--- src/rtl/microwave_ctrl_gen.sv ---
// Microwave controller: keypad entry, BCD MM:SS countdown,
// power duty cycling, door interlock and end-of-cook beep.
module microwave_ctrl_gen #(
    parameter int CLK_DIV    = 100,
    parameter int DEBOUNCE   = 4,
    parameter int MIN_DIGITS = 1,
    parameter int BEEP_SEC   = 3
) (
    input  logic                    clk,
    input  logic                    clear,
    input  logic [9:0]              keys,
    input  logic                    start,
    input  logic                    stop,
    input  logic                    cancel,
    input  logic                    power_key,
    input  logic                    door_closed,
    output logic [4*MIN_DIGITS-1:0] minutes,
    output logic [3:0]              tens_sec,
    output logic [3:0]              units_sec,
    output logic [3:0]              power,
    output logic                    magnetron,
    output logic                    beep,
    output logic [2:0]              state
);

    localparam int NDIG = MIN_DIGITS + 2;
    localparam int PW   = $clog2(CLK_DIV);
    localparam int DW   = $clog2(DEBOUNCE + 1);

    localparam logic [PW-1:0] PS_MAX    = PW'(CLK_DIV - 1);
    localparam logic [DW-1:0] DB_MAX    = DW'(DEBOUNCE);
    localparam logic [3:0]    BEEP_LAST = 4'(BEEP_SEC - 1);

    localparam logic [2:0] S_IDLE  = 3'd0;
    localparam logic [2:0] S_SET   = 3'd1;
    localparam logic [2:0] S_COOK  = 3'd2;
    localparam logic [2:0] S_PAUSE = 3'd3;
    localparam logic [2:0] S_DONE  = 3'd4;

    // dig[0] = units, dig[1] = tens, dig[2..] = minutes (lsd first)
    logic [NDIG-1:0][3:0] dig;
    logic [NDIG-1:0][3:0] dig_dec;
    logic [NDIG-1:0][3:0] dig_shift;
    logic                 borrow;

    logic [PW-1:0] presc;
    logic [3:0]    phase;
    logic [3:0]    beep_cnt;

    logic [9:0]    key_q;
    logic [DW-1:0] db_cnt;
    logic          key_lock;
    logic [3:0]    key_digit;

    logic start_q, stop_q, cancel_q, pkey_q;
    logic start_e, stop_e, cancel_e, pkey_e;
    logic tick, accept, time_zero, dec_zero, door_open;

    assign minutes   = dig[NDIG-1:2];
    assign tens_sec  = dig[1];
    assign units_sec = dig[0];

    assign start_e  = start & ~start_q;
    assign stop_e   = stop & ~stop_q;
    assign cancel_e = cancel & ~cancel_q;
    assign pkey_e   = power_key & ~pkey_q;

    assign door_open = ~door_closed;
    assign tick      = (state == S_COOK || state == S_DONE)
                       && presc == PS_MAX;
    assign accept    = (db_cnt == DB_MAX) && !key_lock
                       && (key_q != '0);
    assign time_zero = (dig == '0);
    assign dec_zero  = (dig_dec == '0);

    assign magnetron = (state == S_COOK) && (phase < power)
                       && door_closed;
    assign beep      = (state == S_DONE);

    always_comb begin
        key_digit = 4'd0;
        for (int i = 0; i < 10; i++) begin
            if (key_q[i]) key_digit = 4'(i);
        end
    end

    // Tens reload to 5 on borrow; every other digit reloads to 9.
    always_comb begin
        dig_dec = dig;
        borrow  = 1'b1;
        for (int i = 0; i < NDIG; i++) begin
            if (borrow) begin
                if (dig[i] == 4'd0) begin
                    dig_dec[i] = (i == 1) ? 4'd5 : 4'd9;
                end else begin
                    dig_dec[i] = dig[i] - 4'd1;
                    borrow     = 1'b0;
                end
            end
        end
    end

    assign dig_shift = {dig[NDIG-2:0], key_digit};

    always_ff @(posedge clk or negedge clear) begin
        if (!clear) begin
            start_q  <= 1'b0;
            stop_q   <= 1'b0;
            cancel_q <= 1'b0;
            pkey_q   <= 1'b0;
            key_q    <= '0;
            db_cnt   <= '0;
            key_lock <= 1'b0;
        end else begin
            start_q  <= start;
            stop_q   <= stop;
            cancel_q <= cancel;
            pkey_q   <= power_key;
            key_q    <= keys;
            if (keys == '0) begin
                db_cnt   <= '0;
                key_lock <= 1'b0;
            end else begin
                if (keys != key_q) begin
                    db_cnt <= DW'(1);
                end else if (db_cnt != DB_MAX) begin
                    db_cnt <= db_cnt + DW'(1);
                end
                if (accept) key_lock <= 1'b1;
            end
        end
    end

    always_ff @(posedge clk or negedge clear) begin
        if (!clear) begin
            state    <= S_IDLE;
            dig      <= '0;
            power    <= 4'd10;
            presc    <= '0;
            phase    <= 4'd0;
            beep_cnt <= 4'd0;
        end else begin
            if (state == S_COOK || state == S_DONE) begin
                presc <= tick ? '0 : presc + PW'(1);
            end else begin
                presc <= '0;
            end
            unique case (state)
                S_IDLE, S_SET: begin
                    if (cancel_e) begin
                        state <= S_IDLE;
                        dig   <= '0;
                    end else if (start_e && state == S_SET
                                 && door_closed && !time_zero) begin
                        state <= S_COOK;
                        phase <= 4'd0;
                    end else if (accept) begin
                        dig   <= dig_shift;
                        state <= S_SET;
                    end
                    if (pkey_e) begin
                        power <= (power == 4'd1) ? 4'd10
                                                 : power - 4'd1;
                    end
                end
                S_COOK: begin
                    if (cancel_e) begin
                        state <= S_IDLE;
                        dig   <= '0;
                        power <= 4'd10;
                    end else if (door_open || stop_e) begin
                        state <= S_PAUSE;
                    end else if (tick) begin
                        dig   <= dig_dec;
                        phase <= (phase == 4'd9) ? 4'd0
                                                 : phase + 4'd1;
                        if (dec_zero) begin
                            state    <= S_DONE;
                            beep_cnt <= 4'd0;
                        end
                    end
                end
                S_PAUSE: begin
                    if (cancel_e || stop_e) begin
                        state <= S_IDLE;
                        dig   <= '0;
                    end else if (start_e && door_closed) begin
                        state <= S_COOK;
                    end
                end
                S_DONE: begin
                    if (cancel_e || door_open || stop_e
                        || start_e || accept) begin
                        state <= S_IDLE;
                    end else if (tick) begin
                        if (beep_cnt == BEEP_LAST) begin
                            state <= S_IDLE;
                        end else begin
                            beep_cnt <= beep_cnt + 4'd1;
                        end
                    end
                end
                default: state <= S_IDLE;
            endcase
        end
    end

endmodule

--- config.mk ---
export PLATFORM = asap7
export DESIGN_NAME = microwave_ctrl_gen
export DESIGN_NICKNAME = d
export VERILOG_FILES = /design/src/rtl/microwave_ctrl_gen.sv
export SDC_FILE = /design/constraint.sdc
export NUM_CORES = 1
export LEC_CHECK = 0
export BUFFER_PORTS_ARGS = -buffer_cell BUFx4_ASAP7_75t_R
export CAP_MARGIN = 15
export CORE_UTILIZATION = 60
export CORNER = TC
export CTS_BUF_LIST = BUFx4_ASAP7_75t_R BUFx8_ASAP7_75t_R BUFx16f_ASAP7_75t_R
export DETAILED_ROUTE_END_ITERATION = 10
export GPL_TIMING_DRIVEN = 1
export PLACE_DENSITY = 0.83
export SETUP_SLACK_MARGIN = 20.0
export SYNTH_ARGS = -nofsm -noshare
export SYNTH_HDL_FRONTEND = slang
export SYNTH_SLANG_ARGS = --single-unit
--- constraint.sdc ---
# times in ps, capacitances in fF
create_clock -name clk -period 830 [get_ports clk]
set_clock_uncertainty 15 [all_clocks]
set_input_delay 124.5 -clock clk [delete_from_list [all_inputs] [get_ports clk]]
set_output_delay 124.5 -clock clk [all_outputs]
set_load 2 [all_outputs]
--- asap7_excerpts/config.mk ---
# From asap7/config.mk (excerpt)
# A value set with ?= is a default, which the design's own settings replace.
export DONT_USE_CELLS          = *x1p*_ASAP7* *xp*_ASAP7*
export DONT_USE_CELLS          += SDF* ICG*
export IO_PLACER_H             ?= M4
export IO_PLACER_V             ?= M5
export PLACE_DENSITY ?= 0.60
export MIN_ROUTING_LAYER       ?= M2
export MIN_CLK_ROUTING_LAYER   ?= M4
export MAX_ROUTING_LAYER       ?= M7
--- asap7_excerpts/tech.lef ---
# From asap7/lef/asap7_tech_1x_201209.lef (excerpt)
LAYER M1
  TYPE ROUTING ;
  DIRECTION VERTICAL ;
  PITCH 0.036 ;
  WIDTH 0.018 ;
END M1
LAYER M2
  TYPE ROUTING ;
  DIRECTION HORIZONTAL ;
  WIDTH 0.018 ;
  PITCH 0.045 0.036 ;
END M2
LAYER M3
  TYPE ROUTING ;
  DIRECTION VERTICAL ;
  PITCH 0.036 ;
  WIDTH 0.018 ;
END M3
LAYER M4
  TYPE ROUTING ;
  DIRECTION HORIZONTAL ;
  PITCH 0.048 ;
  WIDTH 0.024 ;
END M4
LAYER M5
  TYPE ROUTING ;
  DIRECTION VERTICAL ;
  PITCH 0.048 ;
  WIDTH 0.024 ;
END M5
LAYER M6
  TYPE ROUTING ;
  DIRECTION HORIZONTAL ;
  PITCH 0.064 ;
  WIDTH 0.032 ;
END M6
LAYER M7
  TYPE ROUTING ;
  DIRECTION VERTICAL ;
  PITCH 0.064 ;
  WIDTH 0.032 ;
  TYPE ROUTING ;
  DIRECTION VERTICAL ;
END M7
# From asap7/lef/asap7sc7p5t_28_R_1x_220121a.lef (excerpt)
SITE asap7sc7p5t
  CLASS CORE ;
  SIZE 0.054 BY 0.270 ;
END asap7sc7p5t
--- asap7_excerpts/setRC.tcl ---
# From asap7/setRC.tcl (excerpt)
# Resistance in kohm and capacitance in fF, per um of wire. Final timing uses extracted values instead.
set_layer_rc -layer M2 -resistance 4.62311E-02 -capacitance 1.84542E-01
set_layer_rc -layer M3 -resistance 3.63251E-02 -capacitance 1.53955E-01
set_layer_rc -layer M4 -resistance 2.03083E-02 -capacitance 1.89434E-01
set_layer_rc -layer M5 -resistance 1.93005E-02 -capacitance 1.71593E-01
set_layer_rc -layer M6 -resistance 1.18619E-02 -capacitance 1.76146E-01
set_layer_rc -layer M7 -resistance 1.25311E-02 -capacitance 1.47030E-01
set_wire_rc -signal -resistance 3.23151E-02 -capacitance 1.73323E-01
set_wire_rc -clock -resistance 5.13971E-02 -capacitance 1.44549E-01
--- asap7_excerpts/cells.lib ---
/* An excerpt, not the whole library; the values are those that the flow read. It holds, for a
   selection of cell families, the type with the most total area after synthesis of run 1. It also
   covers part of the worst setup path after layout of run 1. Delay tables are given for some arcs
   of that path, cut to the rows and columns near its slews and loads. Of an arc's conditions, only
   those that set its delay on the path are kept. Units and nominal conditions, the same in each
   file, are given once. Other cells, attributes and tables are omitted. */
/* asap7/lib/NLDM/asap7sc7p5t_AO_RVT_TT_nldm_211120.lib.gz */
library (asap7sc7p5t_AO_RVT_TT_nldm_211120) {
  delay_model : table_lookup;
  capacitive_load_unit (1,ff);
  leakage_power_unit : "1pW";
  time_unit : "1ps";
  voltage_unit : "1V";
  nom_temperature : 25;
  nom_voltage : 0.7;
  operating_conditions (PVT_0P7V_25C) {
    process : 1;
    temperature : 25;
    voltage : 0.7;
  }
  lu_table_template (delay_template_7x7_x1) {
    variable_1 : input_net_transition;
    variable_2 : total_output_net_capacitance;
  }
  cell (AO21x1_ASAP7_75t_R) {
    area : 0.08748;
    leakage_power () {
      value : 121.333;
    }
    pin (Y) {
      direction : output;
      function : "(A1 * A2) + (B)";
      max_capacitance : 46.08;
    }
    pin (A1) {
      direction : input;
      capacitance : 0.556025;
    }
    pin (A2) {
      direction : input;
      capacitance : 0.57002;
    }
    pin (B) {
      direction : input;
      capacitance : 0.570737;
    }
  }
  cell (AOI21x1_ASAP7_75t_R) {
    area : 0.11664;
    pin (Y) {
      direction : output;
      function : "(!A1 * !B) + (!A2 * !B)";
      max_capacitance : 23.04;
      timing () {
        related_pin : "B";
        timing_sense : negative_unate;
        timing_type : combinational;
        when : "(A1 * !A2)";
        cell_rise (delay_template_7x7_x1) {
          index_1 ("10, 20, 40");
          index_2 ("0.72, 1.44, 2.88");
          values ( \
            "11.7541, 14.7002, 20.4118", \
            "14.8806, 17.9231, 23.5692", \
            "19.17, 23.2923, 30.0869" \
          );
        }
      }
    }
    pin (A1) {
      direction : input;
      capacitance : 1.11252;
    }
    pin (A2) {
      direction : input;
      capacitance : 0.963289;
    }
    pin (B) {
      direction : input;
      capacitance : 1.13437;
    }
  }
}
/* asap7/lib/NLDM/asap7sc7p5t_INVBUF_RVT_TT_nldm_220122.lib.gz */
library (asap7sc7p5t_INVBUF_RVT_TT_nldm_211120) {
  lu_table_template (delay_template_7x7_x1) {
    variable_1 : input_net_transition;
    variable_2 : total_output_net_capacitance;
  }
  cell (INVx2_ASAP7_75t_R) {
    area : 0.05832;
    pin (Y) {
      direction : output;
      function : "!A";
      max_capacitance : 92.16;
      timing () {
        related_pin : "A";
        timing_sense : negative_unate;
        timing_type : combinational;
        cell_rise (delay_template_7x7_x1) {
          index_1 ("40, 80");
          index_2 ("2.88, 5.76, 11.52");
          values ( \
            "20.0835, 27.8112, 39.6002", \
            "27.2426, 38.1003, 53.869" \
          );
        }
      }
    }
    pin (A) {
      direction : input;
      capacitance : 1.19281;
    }
  }
}
/* asap7/lib/NLDM/asap7sc7p5t_OA_RVT_TT_nldm_211120.lib.gz */
library (asap7sc7p5t_OA_RVT_TT_nldm_211120) {
  lu_table_template (delay_template_7x7_x1) {
    variable_1 : input_net_transition;
    variable_2 : total_output_net_capacitance;
  }
  cell (OA222x2_ASAP7_75t_R) {
    area : 0.17496;
    pin (Y) {
      direction : output;
      function : "(A1 * B1 * C1) + (A1 * B1 * C2) + (A1 * B2 * C1) + (A1 * B2 * C2) + (A2 * B1 * C1) + (A2 * B1 * C2) + (A2 * B2 * C1) + (A2 * B2 * C2)";
      max_capacitance : 92.16;
      timing () {
        related_pin : "C2";
        timing_sense : positive_unate;
        timing_type : combinational;
        when : "(!A1 * A2 * !B1 * B2 * !C1)";
        cell_fall (delay_template_7x7_x1) {
          index_1 ("40, 80, 160");
          index_2 ("1.44, 2.88");
          values ( \
            "40.839, 44.9135", \
            "49.4757, 53.7263", \
            "62.2295, 66.7925" \
          );
        }
      }
    }
    pin (A1) {
      direction : input;
      capacitance : 0.589071;
    }
    pin (A2) {
      direction : input;
      capacitance : 0.54543;
    }
    pin (B1) {
      direction : input;
      capacitance : 0.544597;
    }
    pin (B2) {
      direction : input;
      capacitance : 0.498912;
    }
    pin (C1) {
      direction : input;
      capacitance : 0.548482;
    }
    pin (C2) {
      direction : input;
      capacitance : 0.515187;
    }
  }
}
/* asap7/lib/NLDM/asap7sc7p5t_SEQ_RVT_TT_nldm_220123.lib */
library (asap7sc7p5t_SEQ_RVT_TT_nldm_220123) {
  lu_table_template (delay_template_7x7) {
    variable_1 : input_net_transition;
    variable_2 : total_output_net_capacitance;
  }
  cell (DFFASRHQNx1_ASAP7_75t_R) {
    area : 0.37908;
    leakage_power () {
      value : 288.555;
    }
    pin (QN) {
      direction : output;
      function : "IQN";
      max_capacitance : 46.08;
      timing () {
        related_pin : "CLK";
        timing_sense : non_unate;
        timing_type : rising_edge;
        cell_fall (delay_template_7x7) {
          index_1 ("10, 20, 40");
          index_2 ("5.76, 11.52");
          values ( \
            "82.3745, 103.994", \
            "85.7377, 107.359", \
            "91.4094, 113.046" \
          );
        }
      }
    }
    pin (CLK) {
      direction : input;
      capacitance : 0.462899;
    }
    pin (D) {
      direction : input;
      capacitance : 0.561679;
    }
    pin (RESETN) {
      direction : input;
      capacitance : 0.73979;
    }
    pin (SETN) {
      direction : input;
      capacitance : 1.07945;
    }
    ff (IQN,IQNN) {
      clear : "!SETN";
      clocked_on : "CLK";
      next_state : "!D";
      preset : "!RESETN";
    }
  }
}
/* asap7/lib/NLDM/asap7sc7p5t_SIMPLE_RVT_TT_nldm_211120.lib.gz */
library (asap7sc7p5t_SIMPLE_RVT_TT_nldm_211120) {
  lu_table_template (delay_template_7x7_x1) {
    variable_1 : input_net_transition;
    variable_2 : total_output_net_capacitance;
  }
  cell (AND3x1_ASAP7_75t_R) {
    area : 0.08748;
    leakage_power () {
      value : 100.76;
    }
    pin (Y) {
      direction : output;
      function : "(A * B * C)";
      max_capacitance : 46.08;
      timing () {
        related_pin : "B";
        timing_sense : positive_unate;
        timing_type : combinational;
        cell_fall (delay_template_7x7_x1) {
          index_1 ("20, 40, 80");
          index_2 ("11.52, 23.04");
          values ( \
            "55.5242, 92.8715", \
            "60.903, 98.2612", \
            "68.2475, 105.633" \
          );
        }
      }
    }
    pin (A) {
      direction : input;
      capacitance : 0.589755;
    }
    pin (B) {
      direction : input;
      capacitance : 0.553015;
    }
    pin (C) {
      direction : input;
      capacitance : 0.55229;
    }
  }
  cell (NAND2x1_ASAP7_75t_R) {
    area : 0.08748;
    leakage_power () {
      value : 91.2355;
    }
    pin (Y) {
      direction : output;
      function : "(!A) + (!B)";
      max_capacitance : 46.08;
    }
    pin (A) {
      direction : input;
      capacitance : 0.990183;
    }
    pin (B) {
      direction : input;
      capacitance : 0.990331;
    }
  }
  cell (XOR2x2_ASAP7_75t_R) {
    area : 0.16038;
    leakage_power () {
      value : 239.295;
    }
    pin (Y) {
      direction : output;
      function : "(A * !B) + (!A * B)";
      max_capacitance : 92.16;
    }
    pin (A) {
      direction : input;
      capacitance : 0.920837;
    }
    pin (B) {
      direction : input;
      capacitance : 0.972031;
    }
  }
}
* The excerpt's cells in the synthesized netlist of run 1 *
cells by type
  library cell                   number  area of all instances (µm²)
  DFFASRHQNx1                    52      19.712
  AO21x1                         32      2.799
  AND3x1                         28      2.449
  XOR2x2                         13      2.085
  NAND2x1                        20      1.750
  AOI21x1                        5       0.583
  OA222x2                        1       0.175
  INVx2                          1       0.058
  types not in the excerpt (27)  174     16.082
  all cells                      326     45.694

* Cell delays on the worst setup path of the routed design of run 1 *
Loads are pin plus wire capacitance. Wire resistance can move a delay away from a plain table lookup.

launch
  path type = register to register
  clock arrival at the launching flip-flop = 56.7 ps

arc by arc
  library cell  pins       transitions   wire delay to the input (ps)  input transition (ps)  output load (fF)  arc delay (ps)
  DFFASRHQNx1   CLK to QN  rise to fall  0.0                           26.9                   6.48              90.1
  INVx2         A to Y     fall to rise  0.8                           63.1                   3.46              26.0
  AND3x1        B to Y     rise to rise  0.3                           31.0                   10.48             67.8
  NAND2x1       A to Y     rise to fall  2.6                           103.2                  14.09             67.1
  OA222x2       C2 to Y    fall to fall  1.2                           104.3                  2.88              57.6
  AND3x1        B to Y     fall to fall  0.1                           20.4                   14.77             64.2
  OA211x2       C to Y     fall to fall  2.4                           110.8                  1.25              72.1
  AOI21x1       B to Y     fall to rise  0.1                           17.2                   0.88              14.7

at the end point
  arrival time = 523.8 ps
  required time = 854.3 ps
  path slack = 330.5 ps

==> run summary, run 1 <==
- 524 ps — data arrival time of the critical path
- 35 — unique cell type count in the Yosys netlist
- 0.547 — Final GP Congestion
- 115 um^2 — full die area
- 45.7 um^2 — cell area after synthesis
- 1.45 mm — global-route wire length before repair
- 27 ps — clock-pin transition on the worst setup and hold timing paths
- 32 — number of rows in the core area
- 334 ps — Placement Setup Slack
- 0 — post-CTS setup buffer count
- 330 ps — worst-case setup margin in the final layout
- flip-flop — Setup crit end kind
- 4 — first drt pass iteration count
- 1 — Yosys Warn Count
- 0 — final setup fails
- 52 — Synth Register Bits
- 0 — max-cap violation count
- 0 — overall overflow remaining after global route
- 10.7 um — die outline width
- 500 ps — min Tclk post-route
- 0.252 — fraction of layout cells with a size suffix above 1
- DFFASRHQNx1_ASAP7_75t_R — Synth area leader
- 330 ps — FF-to-FF setup slack
- 1.00 — proportion of synthesized flip-flops having asynchronous set or reset
- 0 — number of nets with antenna violations after detailed routing
- built — clock tree from TritonCTS
- beep_cnt[2] — hold worst-path end
- 142 ps — pin slew with the least headroom to its limit
- 0.431 — fraction of synthesized cell area taken by the top area cell type
- 2 — CTS HTree Levels
- 0.0974 — GR Util All Layers
- 80 — drt first-iter violations
- 7 — logic depth of the worst register-to-register path
- DFFASRHQNx1_ASAP7_75t_R 43%, AO21x1_ASAP7_75t_R 6.1%, AND3x1_ASAP7_75t_R 5.4% — main area contributors after synthesis
- flip-flop to flip-flop — Critical Setup Path Class
- 0.431 — part of the Yosys area used for sequential elements
- 1 — number of instances on the worst hold path
- 10.7 um — Vert. Die Dim
- 2.30 mV — worst ir drop on vdd
- tens_sec[1] — destination of the worst register-to-register timing path
- 3485 — DR vias
- 668 um — dpl hpwl
- 875 um — total wirelength of the detailed-routed design
- beep_cnt[2] — hold_sp
- 0.602 — final period utilization
- 0.608 — starting density of the core
- 0 ps — Setup TNS Final
- 2 — clock buffer depth
- 75.1 um^2 — Core Area
- 326 — cells after synthesis
- 7.31 — number of vias per cell after detailed routing
- 0 — number of hold-repair buffers added at the cts stage
- 0 — number of gates given a new drive strength after cts
- 52 — clock tree sinks
- 16.8% — area growth from synthesis to final layout
- BUFx4_ASAP7_75t_R — buffer cell driving the clock tree root
- 0.140 um^2 — Avg Synthesized Cell Area
- 3187 — vias in the first global route
- 53 — pin count of the biggest net entering global routing
- 2000 MHz — Max Fclk
- no — RSZ-0062 raised after global routing
- 5 — CTS buffer count
- state[1] — launching point of the worst reg2reg path
- 18 — worst-path maximum fanout
- 37 — Buffers on Ports
- 0 — number of antenna repair diodes
- 5550 mW/mm^2 — areal power density over the cells
- finished, final reports clean — run status
- flip-flop to flip-flop — classification of the worst-slack hold path
- 0 — Hold Violations, Final
- 37.2 nW — leakage power total
- 854 ps — Crit path required time
- 0 — detailed-route DRC error count
- 1.83 um — routed length per instance
- DFFASRHQNx1_ASAP7_75t_R — top_reg_cell synth
- 38 — number of top-level design ports
- 429 — Layout Nets
- 0.556 — slew margin rel.
- 59 ps — clock latency on the worst-skew pair
- 0 — Pins Over Slew Limit
- flip-flop — kind of launch point of the worst setup path
- 52 x DFFASRHQNx1_ASAP7_75t_R, 52 x TIEHIx1_ASAP7_75t_R, 42 x BUFx4_ASAP7_75t_R — most frequent cells in the layout
==> kinds of logic (layout without fill, tap and decap cells) <==
group | after synthesis | after routing | synth area share
AND/OR/NAND/NOR | 118 | 118 | 0.240
AO/OA/AOI/OAI | 89 | 89 | 0.209
flip-flops | 52 | 52 | 0.431
buffers and inverters | 49 | 85 | 0.0603
XOR/XNOR | 14 | 14 | 0.0491
adder cells (fa/ha/maj) | 3 | 3 | 0.00862
other | 1 | 52 | 0.000957
==> registers in the layout, indices dropped and copies added (netlist names), 3 cells and up <==
| register | flops |
|---|---|
| key_q | 10 |
| presc | 7 |
| beep_cnt | 4 |
| minutes | 4 |
| phase | 4 |
| power | 4 |
| tens_sec | 4 |
| units_sec | 4 |
| db_cnt | 3 |
| state | 3 |
==> area by class of cell <==
type	instances	area [um^2]
Multi-Input combinational cell	224	23.2
Fill cell	409	21.7
Sequential cell	52	19.7
Timing Repair Buffer	37	3.78
Tie cell	52	2.27
Tap cell	64	1.87
Inverter	40	1.76
Clock buffer	6	0.685
Clock inverter	2	0.117
==> critical path, cell delays in order, from the launching register on <==
cell and delay, ps:
DFFASRHQNx1_ASAP7_75t_R 90, INVx2_ASAP7_75t_R 26, AND3x1_ASAP7_75t_R 68, NAND2x1_ASAP7_75t_R 67, OA222x2_ASAP7_75t_R 58, AND3x1_ASAP7_75t_R 64, OA211x2_ASAP7_75t_R 72, AOI21x1_ASAP7_75t_R 15
==> layer usage <==
layer  wire (um)  track usage
M7             0            0
M6             0            0
M5            25       0.0236
M4            84       0.0270
M3           468        0.214
M2           296        0.209
==> stage by stage <==
step | total power [W] | cell area, um^2 | hold slack [ps] | std cells | utilization
floorplan | 0.000230 | 47.9 | 45.9 | 377 | -
detailed placement | 0.000258 | 52.6 | 50.0 | 469 | 0.700
global placement | 0.000256 | 52.6 | 49.6 | 469 | 0.700
CTS | 0.000295 | 53.4 | 48.9 | 477 | 0.711
finish | 0.000296 | 53.4 | 49.8 | 477 | 0.711
global route | 0.000307 | 53.4 | 51.4 | 477 | 0.711
==> worst max-delay path by stage <==
stage | from | end | slack (ps) | depth (start not counted)
2_1_floorplan | start | tens_sec[1] | 459 | 8
3_3_place_gp | cancel | tens_sec[1] | 344 | 7
3_5_place_dp | state[1] | tens_sec[1] | 334 | 7
4_1_cts | state[1] | tens_sec[1] | 336 | 7
5_1_grt | state[1] | tens_sec[1] | 314 | 7
6_report | state[1] | tens_sec[1] | 330 | 7
==> power by group <==
part | switching (W) | total (W) | internal (W)
logic | 0.0000792 | 0.000157 | 0.0000777
registers | 0.0000223 | 0.000101 | 0.0000784
clock network | 0.0000229 | 0.0000385 | 0.0000156
total | 0.000124 | 0.000296 | 0.000172
==> synthesized netlist by cell type (2+ instances only) <==
library cell             count
DFFASRHQNx1_ASAP7_75t_R     52
OA33x2_ASAP7_75t_R           2
OA211x2_ASAP7_75t_R          5
AO21x1_ASAP7_75t_R          32
OR5x1_ASAP7_75t_R            2
INVx1_ASAP7_75t_R           39
OAI21x1_ASAP7_75t_R         13
AND5x1_ASAP7_75t_R           3
AO22x1_ASAP7_75t_R           4
AO32x1_ASAP7_75t_R           8
OA21x2_ASAP7_75t_R          14
XOR2x2_ASAP7_75t_R          13
NOR2x1_ASAP7_75t_R           9
AND4x1_ASAP7_75t_R          15
BUFx2_ASAP7_75t_R            6
AOI21x1_ASAP7_75t_R          5
AND3x1_ASAP7_75t_R          28
OR2x2_ASAP7_75t_R            5
AND2x2_ASAP7_75t_R          12
OR3x1_ASAP7_75t_R           13
BUFx6f_ASAP7_75t_R           2
AO221x1_ASAP7_75t_R          2
OR4x1_ASAP7_75t_R            8
MAJx2_ASAP7_75t_R            3
OAI22x1_ASAP7_75t_R          2
NAND2x1_ASAP7_75t_R         20
(Power assumes the default switching activity.)
==> run 2: changes to the inputs <==
--- a/config.mk
+++ b/config.mk
@@ -5,14 +5,15 @@
 export SDC_FILE = /design/constraint.sdc
 export NUM_CORES = 1
 export LEC_CHECK = 0
+export ABC_AREA = 1
 export BUFFER_PORTS_ARGS = -buffer_cell BUFx4_ASAP7_75t_R
 export CAP_MARGIN = 15
-export CORE_UTILIZATION = 60
+export CORE_UTILIZATION = 55
 export CORNER = TC
 export CTS_BUF_LIST = BUFx4_ASAP7_75t_R BUFx8_ASAP7_75t_R BUFx16f_ASAP7_75t_R
 export DETAILED_ROUTE_END_ITERATION = 10
 export GPL_TIMING_DRIVEN = 1
-export PLACE_DENSITY = 0.83
+export PLACE_DENSITY = 0.79
 export SETUP_SLACK_MARGIN = 20.0
 export SYNTH_ARGS = -nofsm -noshare
 export SYNTH_HDL_FRONTEND = slang
==> constraint.sdc (replaced) <==
# times in ps, capacitances in fF
create_clock -name clk -period 419 [get_ports clk]
set_clock_uncertainty 15 [all_clocks]
set_input_delay 62.85 -clock clk [delete_from_list [all_inputs] [get_ports clk]]
set_output_delay 62.85 -clock clk [all_outputs]
set_load 2 [all_outputs]
==> run 2 against run 1 <==
Effect of this change: die area rose by 25%; via count up 6.6%; synthesized cell count increased by 26%; global-route usage fell by 1.3 points; count of clock-buffer cells in the layout unchanged; maximum frequency is 32% higher; synthesized area grew 20%; sequential share of layout area decreased by 6.0 points; largest power group unchanged; non-clock buffer count rose by 18; power rose to 2.8 times the previous value; hold slack got worse by 45 ps; clock power up 120%.
==> run summary, run 2 <==
- 0.274 — fraction of layout cells with a size suffix above 1
- 12.0 um — Vert. Die Dim
- 38 — number of top-level design ports
- finished, final reports clean — run status
- 39.9 ps — Placement Setup Slack
- 9 — logic depth of the worst register-to-register path
- 12900 mW/mm^2 — areal power density over the cells
- 530 — Layout Nets
- 3 — first drt pass iteration count
- INVx1_ASAP7_75t_R — most common cell after layout, fill and taps aside
- DFFASRHQNx1_ASAP7_75t_R — top_reg_cell synth
- 0 — number of gates given a new drive strength after cts
- built — clock tree from TritonCTS
- INVx1_ASAP7_75t_R — most frequent cell after synthesis
- 0 — max-cap violation count
- 5.37 mV — worst ir drop on vdd
- 0.00239 — synthesized-area fraction occupied by adder cells
- 37 — Buffers on Ports
- 53 — pin count of the biggest net entering global routing
- key_q x10, presc x7 — largest registers ranked by flip-flop count
- 0 — final setup fails
- 125 ps — pin slew with the least headroom to its limit
- 0 — Hold Violations, Final
- 12.0 um — die outline width
- 60 ps — clock latency on the worst-skew pair
- key_q — Top reg by flops
- 0.274 — simple-gate area share of the yosys netlist
- 0.608 — slew margin rel.
- 0.901 — final period utilization
- 1.64 mm — global-route wire length before repair
- 0.133 um^2 — Avg Synthesized Cell Area
- 0.583 — Final GP Congestion
- 2650 MHz — Max Fclk
- flip-flop — kind of launch point of the worst setup path
- 52 — Synth Register Bits
- 144 um^2 — full die area
- 51 — drt first-iter violations
- 0 ps — Setup TNS Final
- 411 — cells after synthesis
- 41.5 ps — worst-case setup margin in the final layout
- 3532 — vias in the first global route
- BUFx4_ASAP7_75t_R — buffer cell driving the clock tree root
- 56 um — M4 WL
- 0.568 — starting density of the core
- 0.0840 — GR Util All Layers
- 1.66 um — routed length per instance
- flip-flop to flip-flop — Critical Setup Path Class
- 36 — number of rows in the core area
- 2 — clock buffer depth
- 58 x INVx1_ASAP7_75t_R, 52 x DFFASRHQNx1_ASAP7_75t_R, 43 x NAND2x1_ASAP7_75t_R, 41 x NOR2x1_ASAP7_75t_R, 37 x OAI21x1_ASAP7_75t_R — most numerous cell types in the synthesized netlist
- 0 — overall overflow remaining after global route
- 2 — CTS HTree Levels
- 1.00 — proportion of synthesized flip-flops having asynchronous set or reset
- 6.34 — number of vias per cell after detailed routing
- 96.6 um^2 — Core Area
- 36 — unique cell type count in the Yosys netlist
- no — RSZ-0062 raised after global routing
- 0.0676 — synthesized-area fraction occupied by xor and xnor cells
- 5 — CTS buffer count
- 14 — number of hold-repair buffers added at the cts stage
- 378 ps — min Tclk post-route
- 0 — detailed-route DRC error count
- 0.216 — area fraction in compound gates after synthesis
- 382 um — M2 wire length
- 0 — number of antenna repair diodes
- 1 — Yosys Warn Count
- 446 ps — Crit path required time
- simple AND/OR/NAND/NOR gates — largest family of logic cells by synthesized area
- 54.8 um^2 — cell area after synthesis
- flip-flop — Setup crit end kind
- 0 — Pins Over Slew Limit
- 0 — post-CTS setup buffer count
- 0.660 — fin util
- 3714 — DR vias
- 10 — Largest register FFs
- 32 ps — clock-pin transition on the worst setup and hold timing paths
- 775 um — dpl hpwl
- 0.000822 W — sum of internal, switching and leakage power
- 0.360 — part of the Yosys area used for sequential elements
- 973 um — total wirelength of the detailed-routed design
- DFFASRHQNx1_ASAP7_75t_R — Synth area leader
- 16.3% — area growth from synthesis to final layout
- DFFASRHQNx1_ASAP7_75t_R 36%, OAI21x1_ASAP7_75t_R 7.9%, NAND2x1_ASAP7_75t_R 6.9% — main area contributors after synthesis
- 14 — worst-path maximum fanout
- 405 ps — data arrival time of the critical path
- primary input to asynchronous set/reset pin — classification of the worst-slack hold path
- 0 — number of nets with antenna violations after detailed routing
- 46.3 nW — leakage power total
- 0.360 — fraction of synthesized cell area taken by the top area cell type
- 510 um — M3 routed WL
- 52 — clock tree sinks
- 58 x INVx1_ASAP7_75t_R, 52 x DFFASRHQNx1_ASAP7_75t_R, 52 x TIEHIx1_ASAP7_75t_R — most frequent cells in the layout
- M5 — highest routing layer actually used
## run 2: path summary, 6_finish.rpt
| check | start | to | slack, ps |
|---|---|---|---|
| max | units_sec[1] | tens_sec[0] | 41 |
| min | clear | key_q[6] | 5 |
| max reg2reg | units_sec[1] | tens_sec[0] | 41 |
| min reg2reg | power[3] | power[3] | 41 |
| max in group asynchronous | clear | power[1] | 314 |
| min in group clk | start | start_q | 8 |
## run 2: metal layers
layer | vias to the layer above | GRT usage
M5 | 0 | 0.0194
M3 | 144 | 0.178
M1 | 1472 | -
M2 | 2070 | 0.194
M6 | 0 | 0
M4 | 28 | 0.0152
M7 | - | 0
## run 2: critical path, cell delays in order, from the launching register on
cell and delay (ps):
DFFASRHQNx1_ASAP7_75t_R 90, NAND2x2_ASAP7_75t_R 22, NOR2x2_ASAP7_75t_R 41, AND2x4_ASAP7_75t_R 30, NAND2x1_ASAP7_75t_R 12, OAI21x1_ASAP7_75t_R 22, INVx1_ASAP7_75t_R 12, AO21x2_ASAP7_75t_R 49
OR2x6_ASAP7_75t_R 46, OAI21x1_ASAP7_75t_R 16
## run 2: cell families (layout without fill, tap and decap cells)
group / count (synthesis) / after routing
AND/OR/NAND/NOR: 153 / 153
flip-flops: 52 / 52
other: 1 / 52
XOR/XNOR: 23 / 23
buffers and inverters: 76 / 128
AO/OA/AOI/OAI: 105 / 105
adder cells (fa/ha/maj): 1 / 1
## run 2: area by class of cell
type	count	area [um^2]
tie cells	52	2.27
flip-flops and latches	52	19.7
clock buffers	6	0.685
fillers	551	32.8
well taps	72	2.10
multi-input cells	282	30.7
repair buffers	55	5.15
inverters	65	2.95
clock inverters	2	0.233
## run 2: stage by stage
step                cells  cell area (um^2)  hold WS, ps
finish                586              63.8         5.21
CTS                   586              63.8         7.72
global placement      564              61.8         41.6
detailed placement    564              61.8         42.6
global route          586              63.8         6.96
floorplan             462              57.1         21.2
## run 2: report_power, final
group	switching, W	leakage, nW	internal (W)	total (W)
Sequential	0.0000495	8.49	0.000167	0.000216
Clock	0.0000518	1.14	0.0000333	0.0000851
Combinational	0.000306	36.7	0.000214	0.000520
